This design was run with a modified .lib file in place of the original IHP SG13G2 PDK's. Gate delays, capacitances and power were changed (see the excerpt below), so these are not the results of the original IHP SG13G2. The PDK's .lef, .gds and wire RC files are unchanged.

==> src/rtl/arm_pkg.sv <==
// Shared definitions for the memory / write-back end of the ARM pipeline.
// Holds the datapath widths, the byte address where data memory begins,
// the stage FSM state type and the MEM/WB pipeline register bundle.
package arm_pkg;

  localparam int WIDTH     = 32;
  localparam int REG_IDX_W = 4;
  localparam int MEM_BASE  = 1024;

  typedef enum logic {
    IDLE,
    BUSY
  } stage_state_t;

  // Contents of the MEM/WB pipeline register. An all-zero value is a bubble.
  typedef struct packed {
    logic                 wb_en;
    logic                 mem_r;
    logic [REG_IDX_W-1:0] dest;
    logic [WIDTH-1:0]     alu_res;
    logic [WIDTH-1:0]     mem_data;
  } mem_wb_t;

endpackage

==> src/rtl/mem_wb_stage_if.sv <==
// Bus between the EXE/MEM register (upstream) and the MEM/WB stage.
// Upstream drives the instruction fields; the stage returns ready (used
// upstream as freeze) and the write-back triple for the register file.
//   master : upstream / ID-stage side
//   slave  : mem_wb_stage side
interface mem_wb_stage_if #(
  parameter int WIDTH = 32
);

  logic                 WB_EN;
  logic                 MEM_R_EN;
  logic                 MEM_W_EN;
  logic [WIDTH-1:0]     ALU_res;
  logic [WIDTH-1:0]     Val_Rm;
  logic [3:0]           Dest;
  logic                 ready;
  logic                 WB_WB_en;
  logic [3:0]           WB_Dest;
  logic [WIDTH-1:0]     WB_Value;

  modport master (
    output WB_EN, MEM_R_EN, MEM_W_EN, ALU_res, Val_Rm, Dest,
    input  ready, WB_WB_en, WB_Dest, WB_Value
  );

  modport slave (
    input  WB_EN, MEM_R_EN, MEM_W_EN, ALU_res, Val_Rm, Dest,
    output ready, WB_WB_en, WB_Dest, WB_Value
  );

endinterface

==> src/rtl/mem_wb_stage_data_memory.sv <==
// Word-addressed data memory for the MEM stage.
// Synchronous write, combinational read, no reset (contents are undefined
// until written).
//   clk   : clock
//   we    : write enable, word written on the rising edge
//   addr  : word index
//   wdata : write data
//   rdata : read data for addr (combinational)
module data_memory #(
  parameter int WIDTH = 32,
  parameter int DEPTH = 64,
  parameter int ADDR_W = $clog2(DEPTH)
) (
  input  logic              clk,
  input  logic              we,
  input  logic [ADDR_W-1:0] addr,
  input  logic [WIDTH-1:0]  wdata,
  output logic [WIDTH-1:0]  rdata
);

  logic [WIDTH-1:0] mem [DEPTH];

  // Storage array; a write lands on the edge that ends the access.
  always_ff @(posedge clk) begin
    if (we) begin
      mem[addr] <= wdata;
    end
  end

  assign rdata = mem[addr];

endmodule

==> src/rtl/mem_wb_stage.sv <==
// Memory and write-back end of the ARM pipeline.
// Accepts an instruction from EXE/MEM, performs a multi-cycle data-memory
// access for LDR/STR while holding ready low, latches the result into the
// MEM/WB register and drives the write-back triple to the register file.
//   clk : pipeline clock
//   rst : synchronous, active-high reset (aborts any access in flight)
//   bus : instruction inputs, ready, and WB_WB_en/WB_Dest/WB_Value outputs
module mem_wb_stage
  import arm_pkg::*;
#(
  parameter int WIDTH       = arm_pkg::WIDTH,
  parameter int MEM_DEPTH   = 64,
  parameter int MEM_BASE    = arm_pkg::MEM_BASE,
  parameter int MEM_LATENCY = 4
) (
  input  logic           clk,
  input  logic           rst,
  mem_wb_stage_if.slave  bus
);

  localparam int ADDR_W = $clog2(MEM_DEPTH);
  localparam int CNT_W  = (MEM_LATENCY > 1) ? $clog2(MEM_LATENCY) : 1;
  localparam logic [CNT_W-1:0] CNT_LOAD = CNT_W'(MEM_LATENCY - 1);

  stage_state_t      state_q, state_d;
  logic [CNT_W-1:0]  cnt_q, cnt_d;
  logic              req;
  logic              ready;
  logic              mem_we;
  logic              mem_r_sel;
  logic [ADDR_W-1:0] word_idx;
  logic [WIDTH-1:0]  mem_rdata;
  mem_wb_t           mem_wb_q, mem_wb_d;

  assign req = bus.MEM_R_EN | bus.MEM_W_EN;

  // A simultaneous read and write request is treated as a store, so the
  // write-back value falls back to the ALU result.
  assign mem_r_sel = bus.MEM_R_EN & ~bus.MEM_W_EN;

  // Offset from the memory base, in words; high bits are dropped so any
  // address outside the window wraps into it.
  assign word_idx = ADDR_W'((bus.ALU_res - WIDTH'(MEM_BASE)) >> 2);

  data_memory #(
    .WIDTH (WIDTH),
    .DEPTH (MEM_DEPTH)
  ) u_data_memory (
    .clk   (clk),
    .we    (mem_we),
    .addr  (word_idx),
    .wdata (bus.Val_Rm),
    .rdata (mem_rdata)
  );

  // Access sequencer: the presentation cycle plus MEM_LATENCY-1 counted
  // BUSY cycles stall upstream, then one ready cycle completes the access.
  // Reset forces ready high and blocks the pending store.
  always_comb begin
    state_d = state_q;
    cnt_d   = cnt_q;
    ready   = 1'b1;
    mem_we  = 1'b0;
    unique case (state_q)
      IDLE: begin
        if (req) begin
          ready   = 1'b0;
          cnt_d   = CNT_LOAD;
          state_d = BUSY;
        end
      end
      BUSY: begin
        if (cnt_q != '0) begin
          ready = 1'b0;
          cnt_d = cnt_q - CNT_W'(1);
        end else begin
          mem_we  = bus.MEM_W_EN;
          state_d = IDLE;
        end
      end
      default: begin
        state_d = IDLE;
      end
    endcase
    if (rst) begin
      ready  = 1'b1;
      mem_we = 1'b0;
    end
  end

  // Next MEM/WB content: the instruction when the stage advances, otherwise
  // a bubble so nothing is written back during a stall.
  always_comb begin
    mem_wb_d = '0;
    if (ready) begin
      mem_wb_d.wb_en    = bus.WB_EN;
      mem_wb_d.mem_r    = mem_r_sel;
      mem_wb_d.dest     = bus.Dest;
      mem_wb_d.alu_res  = bus.ALU_res;
      mem_wb_d.mem_data = mem_rdata;
    end
  end

  // State, latency counter and MEM/WB register all clear on reset.
  always_ff @(posedge clk) begin
    if (rst) begin
      state_q  <= IDLE;
      cnt_q    <= '0;
      mem_wb_q <= '0;
    end else begin
      state_q  <= state_d;
      cnt_q    <= cnt_d;
      mem_wb_q <= mem_wb_d;
    end
  end

  assign bus.ready    = ready;
  assign bus.WB_WB_en = mem_wb_q.wb_en;
  assign bus.WB_Dest  = mem_wb_q.dest;
  assign bus.WB_Value = mem_wb_q.mem_r ? mem_wb_q.mem_data : mem_wb_q.alu_res;

endmodule

==> src/flat_wrapper.sv <==
// flat-port wrapper written by rule: the top's interface ports become plain ports
module mem_wb_stage_flat import arm_pkg::*;
#(
  parameter int WIDTH       = arm_pkg::WIDTH,
  parameter int MEM_DEPTH   = 64,
  parameter int MEM_BASE    = arm_pkg::MEM_BASE,
  parameter int MEM_LATENCY = 4
)
  (clk, rst, bus_WB_EN, bus_MEM_R_EN, bus_MEM_W_EN, bus_ALU_res, bus_Val_Rm, bus_Dest, bus_ready, bus_WB_WB_en, bus_WB_Dest, bus_WB_Value);
  mem_wb_stage_if #(.WIDTH(WIDTH)) bus_i ();
  input  logic clk;
  input  logic rst;
  input wire logic [$bits(bus_i.WB_EN)-1:0] bus_WB_EN;
  input wire logic [$bits(bus_i.MEM_R_EN)-1:0] bus_MEM_R_EN;
  input wire logic [$bits(bus_i.MEM_W_EN)-1:0] bus_MEM_W_EN;
  input wire logic [$bits(bus_i.ALU_res)-1:0] bus_ALU_res;
  input wire logic [$bits(bus_i.Val_Rm)-1:0] bus_Val_Rm;
  input wire logic [$bits(bus_i.Dest)-1:0] bus_Dest;
  output wire logic [$bits(bus_i.ready)-1:0] bus_ready;
  output wire logic [$bits(bus_i.WB_WB_en)-1:0] bus_WB_WB_en;
  output wire logic [$bits(bus_i.WB_Dest)-1:0] bus_WB_Dest;
  output wire logic [$bits(bus_i.WB_Value)-1:0] bus_WB_Value;
  assign bus_i.WB_EN = bus_WB_EN;
  assign bus_i.MEM_R_EN = bus_MEM_R_EN;
  assign bus_i.MEM_W_EN = bus_MEM_W_EN;
  assign bus_i.ALU_res = bus_ALU_res;
  assign bus_i.Val_Rm = bus_Val_Rm;
  assign bus_i.Dest = bus_Dest;
  assign bus_ready = bus_i.ready;
  assign bus_WB_WB_en = bus_i.WB_WB_en;
  assign bus_WB_Dest = bus_i.WB_Dest;
  assign bus_WB_Value = bus_i.WB_Value;
  mem_wb_stage #(.WIDTH(WIDTH), .MEM_DEPTH(MEM_DEPTH), .MEM_BASE(MEM_BASE), .MEM_LATENCY(MEM_LATENCY)) u_core (.clk(clk), .rst(rst), .bus(bus_i));
endmodule
==> config.mk <==
export PLATFORM = ihp-sg13g2
export DESIGN_NAME = mem_wb_stage_flat
export DESIGN_NICKNAME = d
export VERILOG_FILES = /design/src/rtl/arm_pkg.sv /design/src/rtl/mem_wb_stage_if.sv /design/src/rtl/mem_wb_stage_data_memory.sv /design/src/rtl/mem_wb_stage.sv /design/src/flat_wrapper.sv
export SDC_FILE = /design/constraint.sdc
export NUM_CORES = 2
export LEC_CHECK = 0
export CORE_MARGIN = 25
export CORE_UTILIZATION = 25
export DETAILED_ROUTE_END_ITERATION = 10
export DONT_BUFFER_PORTS = 1
export LIB_FILES = /design/modified/sg13g2_stdcell_typ_1p20V_25C.lib
export SYNTH_ARGS = -nofsm -noshare
export SYNTH_HDL_FRONTEND = slang
export SYNTH_SLANG_ARGS = --single-unit
export TNS_END_PERCENT = 50
==> constraint.sdc <==
create_clock -name clk -period 2.4 [get_ports clk]
set_input_delay 0.72 -clock clk [delete_from_list [all_inputs] [get_ports clk]]
set_output_delay 0.72 -clock clk [all_outputs]
set_load 0.05 [all_outputs]
==> ihp-sg13g2_excerpts/config.mk <==
# Some lines of ihp-sg13g2/config.mk
# The design's config.mk overrides what is set with ?=.
export DONT_USE_CELLS += \
sg13g2_lgcp_1 \
sg13g2_sighold \
sg13g2_slgcp_1 \
sg13g2_dfrbp_2
export CORE_MARGIN ?= 17.5
export PLACE_DENSITY ?= 0.65
export MIN_ROUTING_LAYER    ?= Metal2
export MAX_ROUTING_LAYER    ?= Metal5
==> ihp-sg13g2_excerpts/tech.lef <==
# Some lines of ihp-sg13g2/lef/sg13g2_tech.lef
LAYER Metal1
  TYPE ROUTING ;
  DIRECTION HORIZONTAL ;
  PITCH 0.42 ;
  WIDTH 0.16 ;
END Metal1
LAYER Metal2
  TYPE ROUTING ;
  DIRECTION VERTICAL ;
  PITCH 0.48 ;
  WIDTH 0.20 ;
END Metal2
LAYER Metal3
  TYPE ROUTING ;
  DIRECTION HORIZONTAL ;
  PITCH 0.42 ;
  WIDTH 0.20 ;
END Metal3
LAYER Metal4
  TYPE ROUTING ;
  DIRECTION VERTICAL ;
  PITCH 0.48 ;
  WIDTH 0.20 ;
END Metal4
LAYER Metal5
  TYPE ROUTING ;
  DIRECTION HORIZONTAL ;
  PITCH 0.42 ;
  WIDTH 0.20 ;
END Metal5
# Some lines of ihp-sg13g2/lef/sg13g2_stdcell.lef
SITE CoreSite
  CLASS CORE ;
  SIZE 0.48 BY 3.78 ;
END CoreSite
==> ihp-sg13g2_excerpts/setRC.tcl <==
# Some lines of ihp-sg13g2/setRC.tcl
# Resistance in kohm and capacitance in pF, per um of wire. Final timing uses extracted values instead.
set_layer_rc -layer Metal2 -resistance 2.53519E-03 -capacitance 1.69121E-04
set_layer_rc -layer Metal3 -resistance 1.54329E-03 -capacitance 1.82832E-04
set_layer_rc -layer Metal4 -resistance 6.31424E-04 -capacitance 1.66454E-04
set_layer_rc -layer Metal5 -resistance 6.84051E-04 -capacitance 8.57431E-05
set_wire_rc -signal -resistance 2.07259E-03 -capacitance 1.73072E-04
set_wire_rc -clock -resistance 2.48603E-03 -capacitance 1.44812E-04
==> ihp-sg13g2_excerpts/modified/cells.lib <==
/* modified .lib (not the original values) */
/* An excerpt, not the whole library; the values are the modified ones that the flow read. Cells:
   for some kinds of gate, the type with the most total area after synthesis. Some cells of the
   worst setup path after synthesis are included. Delay tables are given for some arcs of that path,
   cut to the rows and columns near its slews and loads. Where several tables fit an arc's edges,
   the slowest sets its delay; tables that set no delay on this path are left out. Further tables
   are examples, with their first few index points only. Other cells, attributes and tables are
   omitted. */
/* /design/modified/sg13g2_stdcell_typ_1p20V_25C.lib (modified) */
library (sg13g2_stdcell_typ_1p20V_25C) {
  delay_model : table_lookup;
  capacitive_load_unit (1,pf);
  leakage_power_unit : "1pW";
  time_unit : "1ns";
  voltage_unit : "1V";
  nom_voltage : 1.2;
  power_lut_template (POWER_7x7ds1) {
    variable_1 : input_transition_time;
    variable_2 : total_output_net_capacitance;
  }
  lu_table_template (TIMING_DELAY_7x7ds1) {
    variable_1 : input_net_transition;
    variable_2 : total_output_net_capacitance;
  }
  power_lut_template (passive_POWER_7x1ds1) {
    variable_1 : input_transition_time;
  }
  cell (sg13g2_a21o_1) {
    area : 12.7008;
    pin (X) {
      direction : "output";
      function : "((A1*A2)+B1)";
      timing () {
        related_pin : "B1";
        timing_sense : positive_unate;
        timing_type : combinational;
        when : "(A1 * !A2)";
        cell_rise (TIMING_DELAY_7x7ds1) {
          index_1 ("0.0186, 0.0966, 0.174");
          index_2 ("0.001, 0.0234, 0.039");
          values ( \
            "0.0507781, 0.114415, 0.155956", \
            "0.0834707, 0.148605, 0.190276", \
            "0.103872, 0.171247, 0.212935" \
          );
        }
      }
    }
    pin (A1) {
      direction : "input";
      capacitance : 0.00225559;
    }
    pin (A2) {
      direction : "input";
      capacitance : 0.00233009;
    }
    pin (B1) {
      direction : "input";
      capacitance : 0.00218425;
    }
  }
  cell (sg13g2_a22oi_1) {
    area : 10.8486;
    cell_leakage_power : 87.485;
    pin (Y) {
      direction : "output";
      function : "!((A1*A2)+(B1*B2))";
    }
    pin (A1) {
      direction : "input";
      capacitance : 0.002576;
    }
    pin (A2) {
      direction : "input";
      capacitance : 0.00256942;
    }
    pin (B1) {
      direction : "input";
      capacitance : 0.00252143;
    }
    pin (B2) {
      direction : "input";
      capacitance : 0.00250277;
    }
  }
  cell (sg13g2_and4_1) {
    area : 14.5152;
    cell_leakage_power : 68.359;
    pin (X) {
      direction : "output";
      function : "(A*B*C*D)";
      timing () {
        related_pin : "A";
        timing_sense : positive_unate;
        timing_type : combinational;
        cell_rise (TIMING_DELAY_7x7ds1) {
          index_1 ("0.0186, 0.0966");
          index_2 ("0.001, 0.0234, 0.039");
          values ( \
            "0.0910264, 0.15732, 0.193774", \
            "0.115088, 0.18193, 0.21832" \
          );
        }
      }
    }
    pin (A) {
      direction : "input";
      capacitance : 0.00199061;
    }
    pin (B) {
      direction : "input";
      capacitance : 0.00209646;
    }
    pin (C) {
      direction : "input";
      capacitance : 0.0020926;
    }
    pin (D) {
      direction : "input";
      capacitance : 0.00209929;
    }
  }
  cell (sg13g2_buf_8) {
    area : 23.5872;
    cell_leakage_power : 477.956;
    pin (X) {
      direction : "output";
      function : "A";
      timing () {
        related_pin : "A";
        timing_sense : positive_unate;
        timing_type : combinational;
        cell_fall (TIMING_DELAY_7x7ds1) {
          index_1 ("0.0186, 0.0966");
          index_2 ("0.001, 0.1872, 0.312");
          values ( \
            "0.0668232, 0.136299, 0.17416", \
            "0.10621, 0.176968, 0.214893" \
          );
        }
      }
      internal_power () {
        related_pin : "A";
        rise_power (POWER_7x7ds1) {
          index_1 ("0.0186, 0.0966, 0.174");
          index_2 ("0.001, 0.1872");
          values ( \
            "0.0188221, 0.0209747", \
            "0.0184513, 0.0199408", \
            "0.018683, 0.0196291" \
          );
        }
      }
    }
    pin (A) {
      direction : "input";
      capacitance : 0.0077092;
    }
  }
  cell (sg13g2_dfrbpq_1) {
    area : 48.9888;
    cell_leakage_power : 209.312;
    pin (Q) {
      direction : "output";
      function : "IQ";
      timing () {
        related_pin : "CLK";
        timing_sense : non_unate;
        timing_type : rising_edge;
        cell_rise (TIMING_DELAY_7x7ds1) {
          index_1 ("0.0186, 0.0966, 0.174");
          index_2 ("0.001, 0.0234");
          values ( \
            "0.154749, 0.21934", \
            "0.191944, 0.257105", \
            "0.217356, 0.282398" \
          );
        }
      }
    }
    pin (CLK) {
      direction : "input";
      capacitance : 0.00221574;
      internal_power () {
        rise_power (passive_POWER_7x1ds1) {
          index_1 ("0.0186, 0.0966");
          values ( \
            "0.00806416, 0.00778216" \
          );
        }
      }
    }
    pin (D) {
      direction : "input";
      capacitance : 0.0011357;
    }
    pin (RESET_B) {
      direction : "input";
      capacitance : 0.00406933;
    }
    ff (IQ,IQN) {
      clear : "RESET_B'";
      clocked_on : "CLK";
      next_state : "D";
    }
  }
  cell (sg13g2_inv_1) {
    area : 5.4432;
    cell_leakage_power : 38.432;
    pin (Y) {
      direction : "output";
      function : "!(A)";
      timing () {
        related_pin : "A";
        timing_sense : negative_unate;
        timing_type : combinational;
        cell_rise (TIMING_DELAY_7x7ds1) {
          index_1 ("0.0186, 0.0966");
          index_2 ("0.039, 0.0648");
          values ( \
            "0.171704, 0.26735", \
            "0.230938, 0.326894" \
          );
        }
      }
    }
    pin (A) {
      direction : "input";
      capacitance : 0.00215059;
    }
  }
  cell (sg13g2_mux2_1) {
    area : 18.144;
    cell_leakage_power : 142.877;
    pin (X) {
      direction : "output";
      function : "(!S*A0)+(S*A1)";
      timing () {
        related_pin : "A0";
        timing_sense : positive_unate;
        timing_type : combinational;
        cell_rise (TIMING_DELAY_7x7ds1) {
          index_1 ("0.0186, 0.0966");
          index_2 ("0.001, 0.0234, 0.039");
          values ( \
            "0.0886492, 0.167891, 0.2177", \
            "0.128499, 0.208114, 0.258031" \
          );
        }
      }
      internal_power () {
        related_pin : "S";
        rise_power (POWER_7x7ds1) {
          index_1 ("0.0186, 0.0966");
          index_2 ("0.001, 0.0234, 0.039");
          values ( \
            "0.00580913, 0.00605272, 0.00607032", \
            "0.00575068, 0.00598191, 0.00601928" \
          );
        }
      }
    }
    pin (A0) {
      direction : "input";
      capacitance : 0.00239127;
    }
    pin (A1) {
      direction : "input";
      capacitance : 0.00248076;
    }
    pin (S) {
      direction : "input";
      capacitance : 0.00434327;
    }
  }
  cell (sg13g2_nand2b_1) {
    area : 9.072;
    cell_leakage_power : 51.4472;
    pin (Y) {
      direction : "output";
      function : "!(!A_N*B)";
      timing () {
        related_pin : "A_N";
        timing_sense : positive_unate;
        timing_type : combinational;
        cell_rise (TIMING_DELAY_7x7ds1) {
          index_1 ("0.0186, 0.0966, 0.174");
          index_2 ("0.001, 0.0234");
          values ( \
            "0.0390674, 0.0881723", \
            "0.0640808, 0.113614", \
            "0.0798563, 0.129842" \
          );
        }
      }
    }
    pin (A_N) {
      direction : "input";
      capacitance : 0.00186101;
    }
    pin (B) {
      direction : "input";
      capacitance : 0.00251106;
    }
  }
  cell (sg13g2_nor2_1) {
    area : 7.2576;
    cell_leakage_power : 39.8033;
    pin (Y) {
      direction : "output";
      function : "!(A+B)";
      timing () {
        related_pin : "B";
        timing_sense : negative_unate;
        timing_type : combinational;
        cell_fall (TIMING_DELAY_7x7ds1) {
          index_1 ("0.0186, 0.0966");
          index_2 ("0.001, 0.0234");
          values ( \
            "0.0166734, 0.0560429", \
            "0.0328293, 0.0910336" \
          );
        }
      }
    }
    pin (A) {
      direction : "input";
      capacitance : 0.00243254;
    }
    pin (B) {
      direction : "input";
      capacitance : 0.00233525;
    }
  }
  cell (sg13g2_nor3_1) {
    area : 9.072;
    pin (Y) {
      direction : "output";
      function : "!(A+B+C)";
      timing () {
        related_pin : "B";
        timing_sense : negative_unate;
        timing_type : combinational;
        cell_rise (TIMING_DELAY_7x7ds1) {
          index_1 ("0.0186, 0.0966");
          index_2 ("0.001, 0.0234, 0.039");
          values ( \
            "0.0542099, 0.205325, 0.309266", \
            "0.073327, 0.227159, 0.33138" \
          );
        }
      }
    }
    pin (A) {
      direction : "input";
      capacitance : 0.00240878;
    }
    pin (B) {
      direction : "input";
      capacitance : 0.00241781;
    }
    pin (C) {
      direction : "input";
      capacitance : 0.00231901;
    }
  }
  cell (sg13g2_o21ai_1) {
    area : 9.072;
    cell_leakage_power : 84.8488;
    pin (Y) {
      direction : "output";
      function : "!((A1+A2)*B1)";
      timing () {
        related_pin : "A1";
        timing_sense : negative_unate;
        timing_type : combinational;
        cell_rise (TIMING_DELAY_7x7ds1) {
          index_1 ("0.0186, 0.0966");
          index_2 ("0.001, 0.0234, 0.039");
          values ( \
            "0.0775361, 0.259407, 0.383941", \
            "0.110604, 0.296997, 0.42186" \
          );
        }
      }
    }
    pin (A1) {
      direction : "input";
      capacitance : 0.00367499;
    }
    pin (A2) {
      direction : "input";
      capacitance : 0.00364125;
    }
    pin (B1) {
      direction : "input";
      capacitance : 0.0034985;
    }
  }
  cell (sg13g2_or2_1) {
    area : 9.072;
    cell_leakage_power : 62.0433;
    pin (X) {
      direction : "output";
      function : "(A+B)";
      timing () {
        related_pin : "A";
        timing_sense : positive_unate;
        timing_type : combinational;
        cell_rise (TIMING_DELAY_7x7ds1) {
          index_1 ("0.0186, 0.0966, 0.174");
          index_2 ("0.001, 0.0234");
          values ( \
            "0.0512937, 0.11133", \
            "0.0851127, 0.145625", \
            "0.106922, 0.168226" \
          );
        }
      }
    }
    pin (A) {
      direction : "input";
      capacitance : 0.00249344;
    }
    pin (B) {
      direction : "input";
      capacitance : 0.00232009;
    }
  }
  cell (sg13g2_tiehi) {
    area : 7.2576;
    cell_leakage_power : 26.1297;
    pin (L_HI) {
      direction : "output";
      function : "1";
    }
  }
}
Results with the modified .lib:
### Word level (Yosys, flattened, before mapping)

Memory sizes are Yosys's and may differ from the RTL's. A register that Yosys moved wholly into a read port is not among the register bits.
Index checks and enable logic that the tools add are counted.

| storage, ports and cells | value |
|---|---|
| input port bits | 73 |
| output and inout bits | 38 |
| bits in writable memories | 2048 |
| flip-flop bits (word level) | 41 |
| memories kept | 1 |
| word-level logic and storage cells | 35 |

Memory list:

| memory | depth | width | rd ports | clocked after memory_dff | wr ports | RTL line | text |
|---|---|---|---|---|---|---|---|
| u_core.u_data_memory.mem | 64 | 32 | 1 | 1 | 1 | mem_wb_stage_data_memory.sv:21 | `logic [WIDTH-1:0] mem [DEPTH];` |

| operators by class | value |
|---|---|
| reductions and logical operators | 3 |
| bitwise gates (word level) | 5 |
| muxes and demuxes | 16 |
| $add $sub $neg | 2 |
| eq/ne operators | 2 |

Operators by type and width:

| cell | count |
|---|---|
| 2-to-1 mux 32 bit | 1 |
| 2-to-1 mux 1 bit | 10 |
| subtractor 8 x 1 -> 8 bit (second input constant) | 1 |
| 2-to-1 mux 2 bit | 2 |
| case mux 1 bit (2 select lines) | 2 |
| case mux 2 bit (2 select lines) | 1 |
| inverter 1 bit | 3 |
| != test 2 x 1 -> 1 bit (second input constant) | 1 |
| != test 2 bit (second input constant) | 1 |
| AND reduction 2 bit | 1 |
| nonzero test 2 bit | 1 |
| OR reduction 2 bit | 1 |
| subtractor 2 x 1 -> 2 bit (second input constant) | 1 |
| bitwise AND 1 bit | 1 |
| bitwise OR 1 bit | 1 |

### Logic depth before layout (Yosys ltp)

| logic depth | value |
|---|---|
| word-level depth | 6 |
| depth in mapped cells | 11 |
| mapped depth without buffers | 6 |

### Cells and area by module

Synthesis repeated with hierarchy kept, for this count alone.

| unflattened totals | value |
|---|---|
| cells, all modules | 7247 |
| area, all modules | 183728.8 um2 |

Modules (own cells, without submodules):

| module | cells each | instances | area each (um2) | seq. area each (um2) |
|---|---|---|---|---|
| data_memory | 7036 | 1 | 178472.5 | 100329.1 |
| mem_wb_stage | 211 | 1 | 5256.3 | 3576.2 |

### Worst setup path after synthesis

OpenSTA, ideal clock, no wires.

| timing | value |
|---|---|
| path type | input port to output port |
| start | in bus_MEM_W_EN |
| end | out bus_ready |
| arrival time | 1.225 ns |
| cell stages on the path | 6 |
| path buffers | 2 |
| setup slack | 0.455 ns |
| required time | 1.680 ns |
| cell sequence | buf_8 > nor3_1 > a21o_1 > buf_1 > nor2_1 > inv_1 |

| on the way | value |
|---|---|
| word-level cells in the longest chain between the ends | 4 |

RTL lines:

| element | RTL line | text |
|---|---|---|
| from (decl) | flat_wrapper.sv:15 | `input wire logic [$bits(bus_i.MEM_W_EN)-1:0] bus_MEM_W_EN;` |
| bitwise OR 1 bit | mem_wb_stage.sv:35 | `assign req = bus.MEM_R_EN \| bus.MEM_W_EN;` |
| 2-to-1 mux 1 bit | mem_wb_stage.sv:66 | `if (req) begin` |
| case mux 1 bit (2 select lines) | mem_wb_stage.sv:64 | `unique case (state_q)` |
| 2-to-1 mux 1 bit | mem_wb_stage.sv:85 | `if (rst) begin` |
| to (decl) | flat_wrapper.sv:19 | `output wire logic [$bits(bus_i.ready)-1:0] bus_ready;` |

No other way between the ends.

### Worst setup path after layout

| timing | value |
|---|---|
| start | reg u_core.mem_wb_q[68] (netlist name) |
| end | out bus_WB_Value[27] |

| on the way | value |
|---|---|
| word-level cells in the longest chain between the ends | 1 |

RTL lines:

| element | RTL line | text |
|---|---|---|
| from (decl) | mem_wb_stage.sv:33 | `mem_wb_t mem_wb_q, mem_wb_d;` |
| from (signal assigned) | mem_wb_stage.sv:113 | `mem_wb_q <= mem_wb_d;` |
| 2-to-1 mux 32 bit | mem_wb_stage.sv:120 | `assign bus.WB_Value = mem_wb_q.mem_r ? mem_wb_q.mem_data : mem_wb_q.alu_res;` |
| to (decl) | flat_wrapper.sv:22 | `output wire logic [$bits(bus_i.WB_Value)-1:0] bus_WB_Value;` |

No other way between the ends.

### Use of the excerpt's cells after synthesis

Cells by type:

| cell type | count | area of all instances (um2) |
|---|---|---|
| dfrbpq_1 | 2121 | 103905.2 |
| mux2_1 | 2441 | 44289.5 |
| buf_8 | 361 | 8515.0 |
| a22oi_1 | 388 | 4209.3 |
| o21ai_1 | 261 | 2367.8 |
| nand2b_1 | 124 | 1124.9 |
| nor2_1 | 128 | 929.0 |
| a21o_1 | 49 | 622.3 |
| and4_1 | 41 | 595.1 |
| nor3_1 | 18 | 163.3 |
| or2_1 | 14 | 127.0 |
| inv_1 | 10 | 54.4 |
| tiehi | 1 | 7.3 |
| types not in the excerpt (25) | 1369 | 18633.9 |
| all cells | 7326 | 185544.0 |

### Worst setup path after synthesis, arc by arc

OpenSTA, ideal clock, no wires.

| launch | value |
|---|---|
| path type | input port to output port |
| input arrival | 0.7200 ns |

Arcs:

| cell type | pins | edge in and out | input transition (ns) | load (pF) | arc delay (ns) | output arrival (ns) |
|---|---|---|---|---|---|---|
| buf_8 | A -> X | fall -> fall | 0.0000 | 0.0115 | 0.0613 | 0.7813 |
| nor3_1 | B -> Y | fall -> rise | 0.0205 | 0.0022 | 0.0630 | 0.8444 |
| a21o_1 | B1 -> X | rise -> rise | 0.0522 | 0.0021 | 0.0679 | 0.9123 |
| buf_1 | A -> X | rise -> rise | 0.0242 | 0.0068 | 0.0733 | 0.9856 |
| nor2_1 | B -> Y | rise -> fall | 0.0405 | 0.0033 | 0.0257 | 1.0113 |
| inv_1 | A -> Y | fall -> rise | 0.0196 | 0.0500 | 0.2132 | 1.2245 |

| end of the path | value |
|---|---|
| arrival time | 1.2245 ns |
| required time | 1.6800 ns |
| setup slack | 0.4555 ns |

Results with the modified .lib:
==> results.py <==
metrics = {
    "cells_and_area": {
        "fin_area_mm2": 0.223,
        "drive_above_1_share_pct": 13.7,
        "final_nets": 10260,
        "fin_util_pct": 30.2,
        "syn_to_final_growth_pct": 20.0,
    },
    "synthesis": {
        "ys.flop_type": "dfrbpq_1",
        "synthTopCellsByCount": "mux2_1, dfrbpq_1, a22oi_1, buf_8, buf_1",
        "syn-instance-count": 7326,
        "synth_xor_area_share_pct": 0,
        "synthesis.yosys.warnings": 1,
        "synth_comb_area_leader": "multiplexers",
        "synth-seq-area-share_pct": 56.0,
        "synth.largest_area_cell": "dfrbpq_1",
        "synth.most_common_cell": "mux2_1",
        "synth_top_area_share_pct": 56.0,
        "synth_seq_cells": 2121,
        "synthSimpleGateAreaFrac_pct": 3.19,
        "avgSynthCellArea_um2": 25.3,
        "synth_compound_gate_area_share_pct": 6.51,
        "synth.area.top_cells": "dfrbpq_1, mux2_1, buf_8, a22oi_1, mux4_1",
        "synth.distinct_cells": 38,
        "syn_area_mm2": 0.186,
        "muxShareOfSynthArea_pct": 25.9,
    },
    "pwr": {
        "swShare_pct": 20.6,
        "powerDensity_mw_per_mm2": 277,
        "peakVddDrop_mv": 6.97,
        "leakagePower_nw": 15600,
        "power.internal_mw": 48.9,
        "p_sw_mw": 12.7,
        "combPwrFrac_pct": 4.3,
        "p_seq_share_pct": 58.7,
        "power.share.clock_pct": 36.9,
    },
    "job": {
        "max_cap_violations": 0,
    },
    "detailed_routing": {
        "wirelength_um": 480000,
        "via_per_inst": 6.40,
        "postRouteAntennaNets": 0,
        "drtIter0Drc": 4458,
        "routedWlPerCell_um": 46.8,
        "drc": 0,
        "via_count": 65593,
        "first_pass_iters": 5,
    },
    "floorplan": {
        "io_pins": 111,
        "rows": 227,
        "n_tap_cell": 0,
        "dieHeight_um": 912,
        "fp.dieArea_mm2": 0.831,
        "core-area_mm2": 0.738,
        "start_util_pct": 25.1,
        "die_x_um": 912,
    },
    "global_routing": {
        "antenna_found_initial": 3,
        "grt_max_degree": 348,
        "grt_usage_pct": 7.08,
        "grt_pass1_vias": 68455,
        "globalRouteOverflowTotal": 0,
        "grt_pass1_wl_um": 649000,
    },
    "place": {
        "place_ws_ns": -1.10,
        "portBuffers": 0,
        "dp_hpwl_um": 346000,
        "dpl_cell_area_mm2": 0.203,
        "place.gp.congestion": 0.485,
    },
    "cts": {
        "cts_tree": "built",
        "clock_latency_ns": 0.47,
        "path_clk_slew_ns": 0.03,
        "clock_sinks": 2121,
        "clockRootBuffer": "buf_16",
        "clockBufferDepth": 4,
        "cts_max_level": 6,
        "cts_buffers": 339,
    },
    "setup_path": {
        "end_kind": "output pin",
        "path_class": "reg -> out",
        "cp.required_ns": 1.68,
        "cp_max_fo": 6,
        "crit_arrival_ns": 1.47,
        "r2r_cells": 8,
        "start_kind": "flop",
    },
    "run_status": {
        "violations": "fanout limit",
        "status": "finished with violations",
    },
    "timing": {
        "finalWorstPathRequiredPeriod_ns": 2.19,
        "drv_fanout": 5,
        "maxSlewHeadroom_pct": 77.8,
        "fin_worst_skew_ns": 0.0223,
        "rsz0062_at_grt": "false",
        "final_hold_viol_count": 0,
        "maxSlewViolCount": 0,
        "finalSetupViolations": 0,
        "tightest_slew_ns": 0.558,
        "fmax_mhz": 456,
        "setup_ws_ns": 0.208,
        "min_period_over_period_pct": 91.3,
    },
    "min_path": {
        "hold_class": "in -> reg",
        "whs_path_depth": 1,
    },
}
-- path summary, 6_finish.rpt --
kind | start | endpoint | slack (ns)
max | u_core.mem_wb_q[68] | bus_WB_Value[27] | 0.21
min | rst | u_core.cnt_q[0] | 0.30
max reg2reg | u_core.cnt_q[0] | u_core.u_data_memory.mem[9][16] | 0.61
min reg2reg | u_core.u_data_memory.mem[43][18] | u_core.u_data_memory.mem[43][18] | 0.32
-- cells in the final DEF (no fill, tap or decap), types with 6 or more instances in the layout --
cell type | synthesis | final
buf_16 | 50 | 414
mux4_1 | 97 | 97
nand3_1 | 27 | 27
buf_2 | 50 | 250
nand2_1 | 111 | 108
mux2_1 | 2441 | 2425
nor2_2 | 28 | 29
a21o_1 | 49 | 49
tiehi | 1 | 2121
inv_1 | 10 | 10
antennanp | 0 | 6
nand2b_1 | 124 | 124
and2_1 | 60 | 60
buf_8 | 361 | 442
dfrbpq_1 | 2121 | 2121
mux2_2 | 0 | 16
a22oi_1 | 388 | 388
nor2b_2 | 8 | 8
or2_1 | 14 | 13
buf_1 | 271 | 384
nand3b_1 | 9 | 9
a21oi_1 | 209 | 192
and3_1 | 18 | 18
and4_1 | 41 | 38
nor2_1 | 128 | 127
nor3_1 | 18 | 18
nor4_1 | 11 | 8
buf_4 | 162 | 198
a21oi_2 | 1 | 18
o21ai_1 | 261 | 261
or3_1 | 10 | 10
nand2_2 | 9 | 12
nor2b_1 | 20 | 20
a221oi_1 | 205 | 205
-- per-layer routing --
| metal | vias up | GRT usage [%] | wire, um |
|---|---|---|---|
| Metal1 | 32135 | - | - |
| Metal2 | 31577 | 15.4 | 223000 |
| Metal3 | 1820 | 12.9 | 238000 |
| Metal4 | 61 | 0.0949 | 16100 |
| Metal5 | - | 0.0847 | 2090 |
-- power by group through the flow --
stage	clock, mW	sequential [mW]	combinational (mW)
after global routing	24.0	36.2	2.92
after CTS	22.7	36.2	2.54
after floorplan	0	36.3	1.87
final	22.8	36.2	2.66
after detailed placement	0	36.5	2.47
after global placement	0	36.5	2.45
-- final cells by class --
type	instances	area, um2
Clock inverter	2	14.5
Tie cell	2121	15400
Clock buffer	394	17900
Fill cell	46464	516000
Antenna cell	6	32.7
Inverter	14	94.3
Multi-Input combinational cell	4296	66200
Sequential cell	2121	104000
Timing Repair Buffer	1294	19300
-- registers in the layout (all words and copies together), names as in the netlist --
name                      count
u_core.bus.WB_Dest            4
u_core.bus.WB_WB_en           1
u_core.cnt_q                  2
u_core.mem_wb_q              65
u_core.state_q                1
u_core.u_data_memory.mem   2048
-- worst max-delay path, cell delays in order, from the launching register on --
cell and delay, ns:
dfrbpq_1 0.18, buf_8 0.13, buf_1 0.14, buf_1 0.19, mux2_2 0.35
-- timing repair --
| item | in CTS | in global routing |
|---|---|---|
| endpoints found under the setup margin | 95 | 2036 |
| gates resized for setup | 112 | 8 |
| pin swaps | 76 | 0 |
| cloned | 0 | 4 |
| setup buffers | 36 | 0 |
| hold buffers | 0 | 0 |
-- stage by stage --
step                      power, mW  instances  TNS (ns)  hold slack [ns]
after floorplan                38.2       9446         0            0.306
final                          61.6      10248         0            0.295
after CTS                      61.4      10237     -3.94           0.0967
after detailed placement       39.0       9814   -893.09            0.310
after global placement         38.9       9814   -952.74            0.294
after global routing           63.1      10242         0            0.117
-- kinds of logic after synthesis --
family,Yosys count
other,1
AND/OR/NAND/NOR,645
multiplexers,2538
flip-flops,2121
buffers and inverters,908
AO/OA/AOI/OAI,1113
No activity file was read; power rests on OpenSTA's default activity.
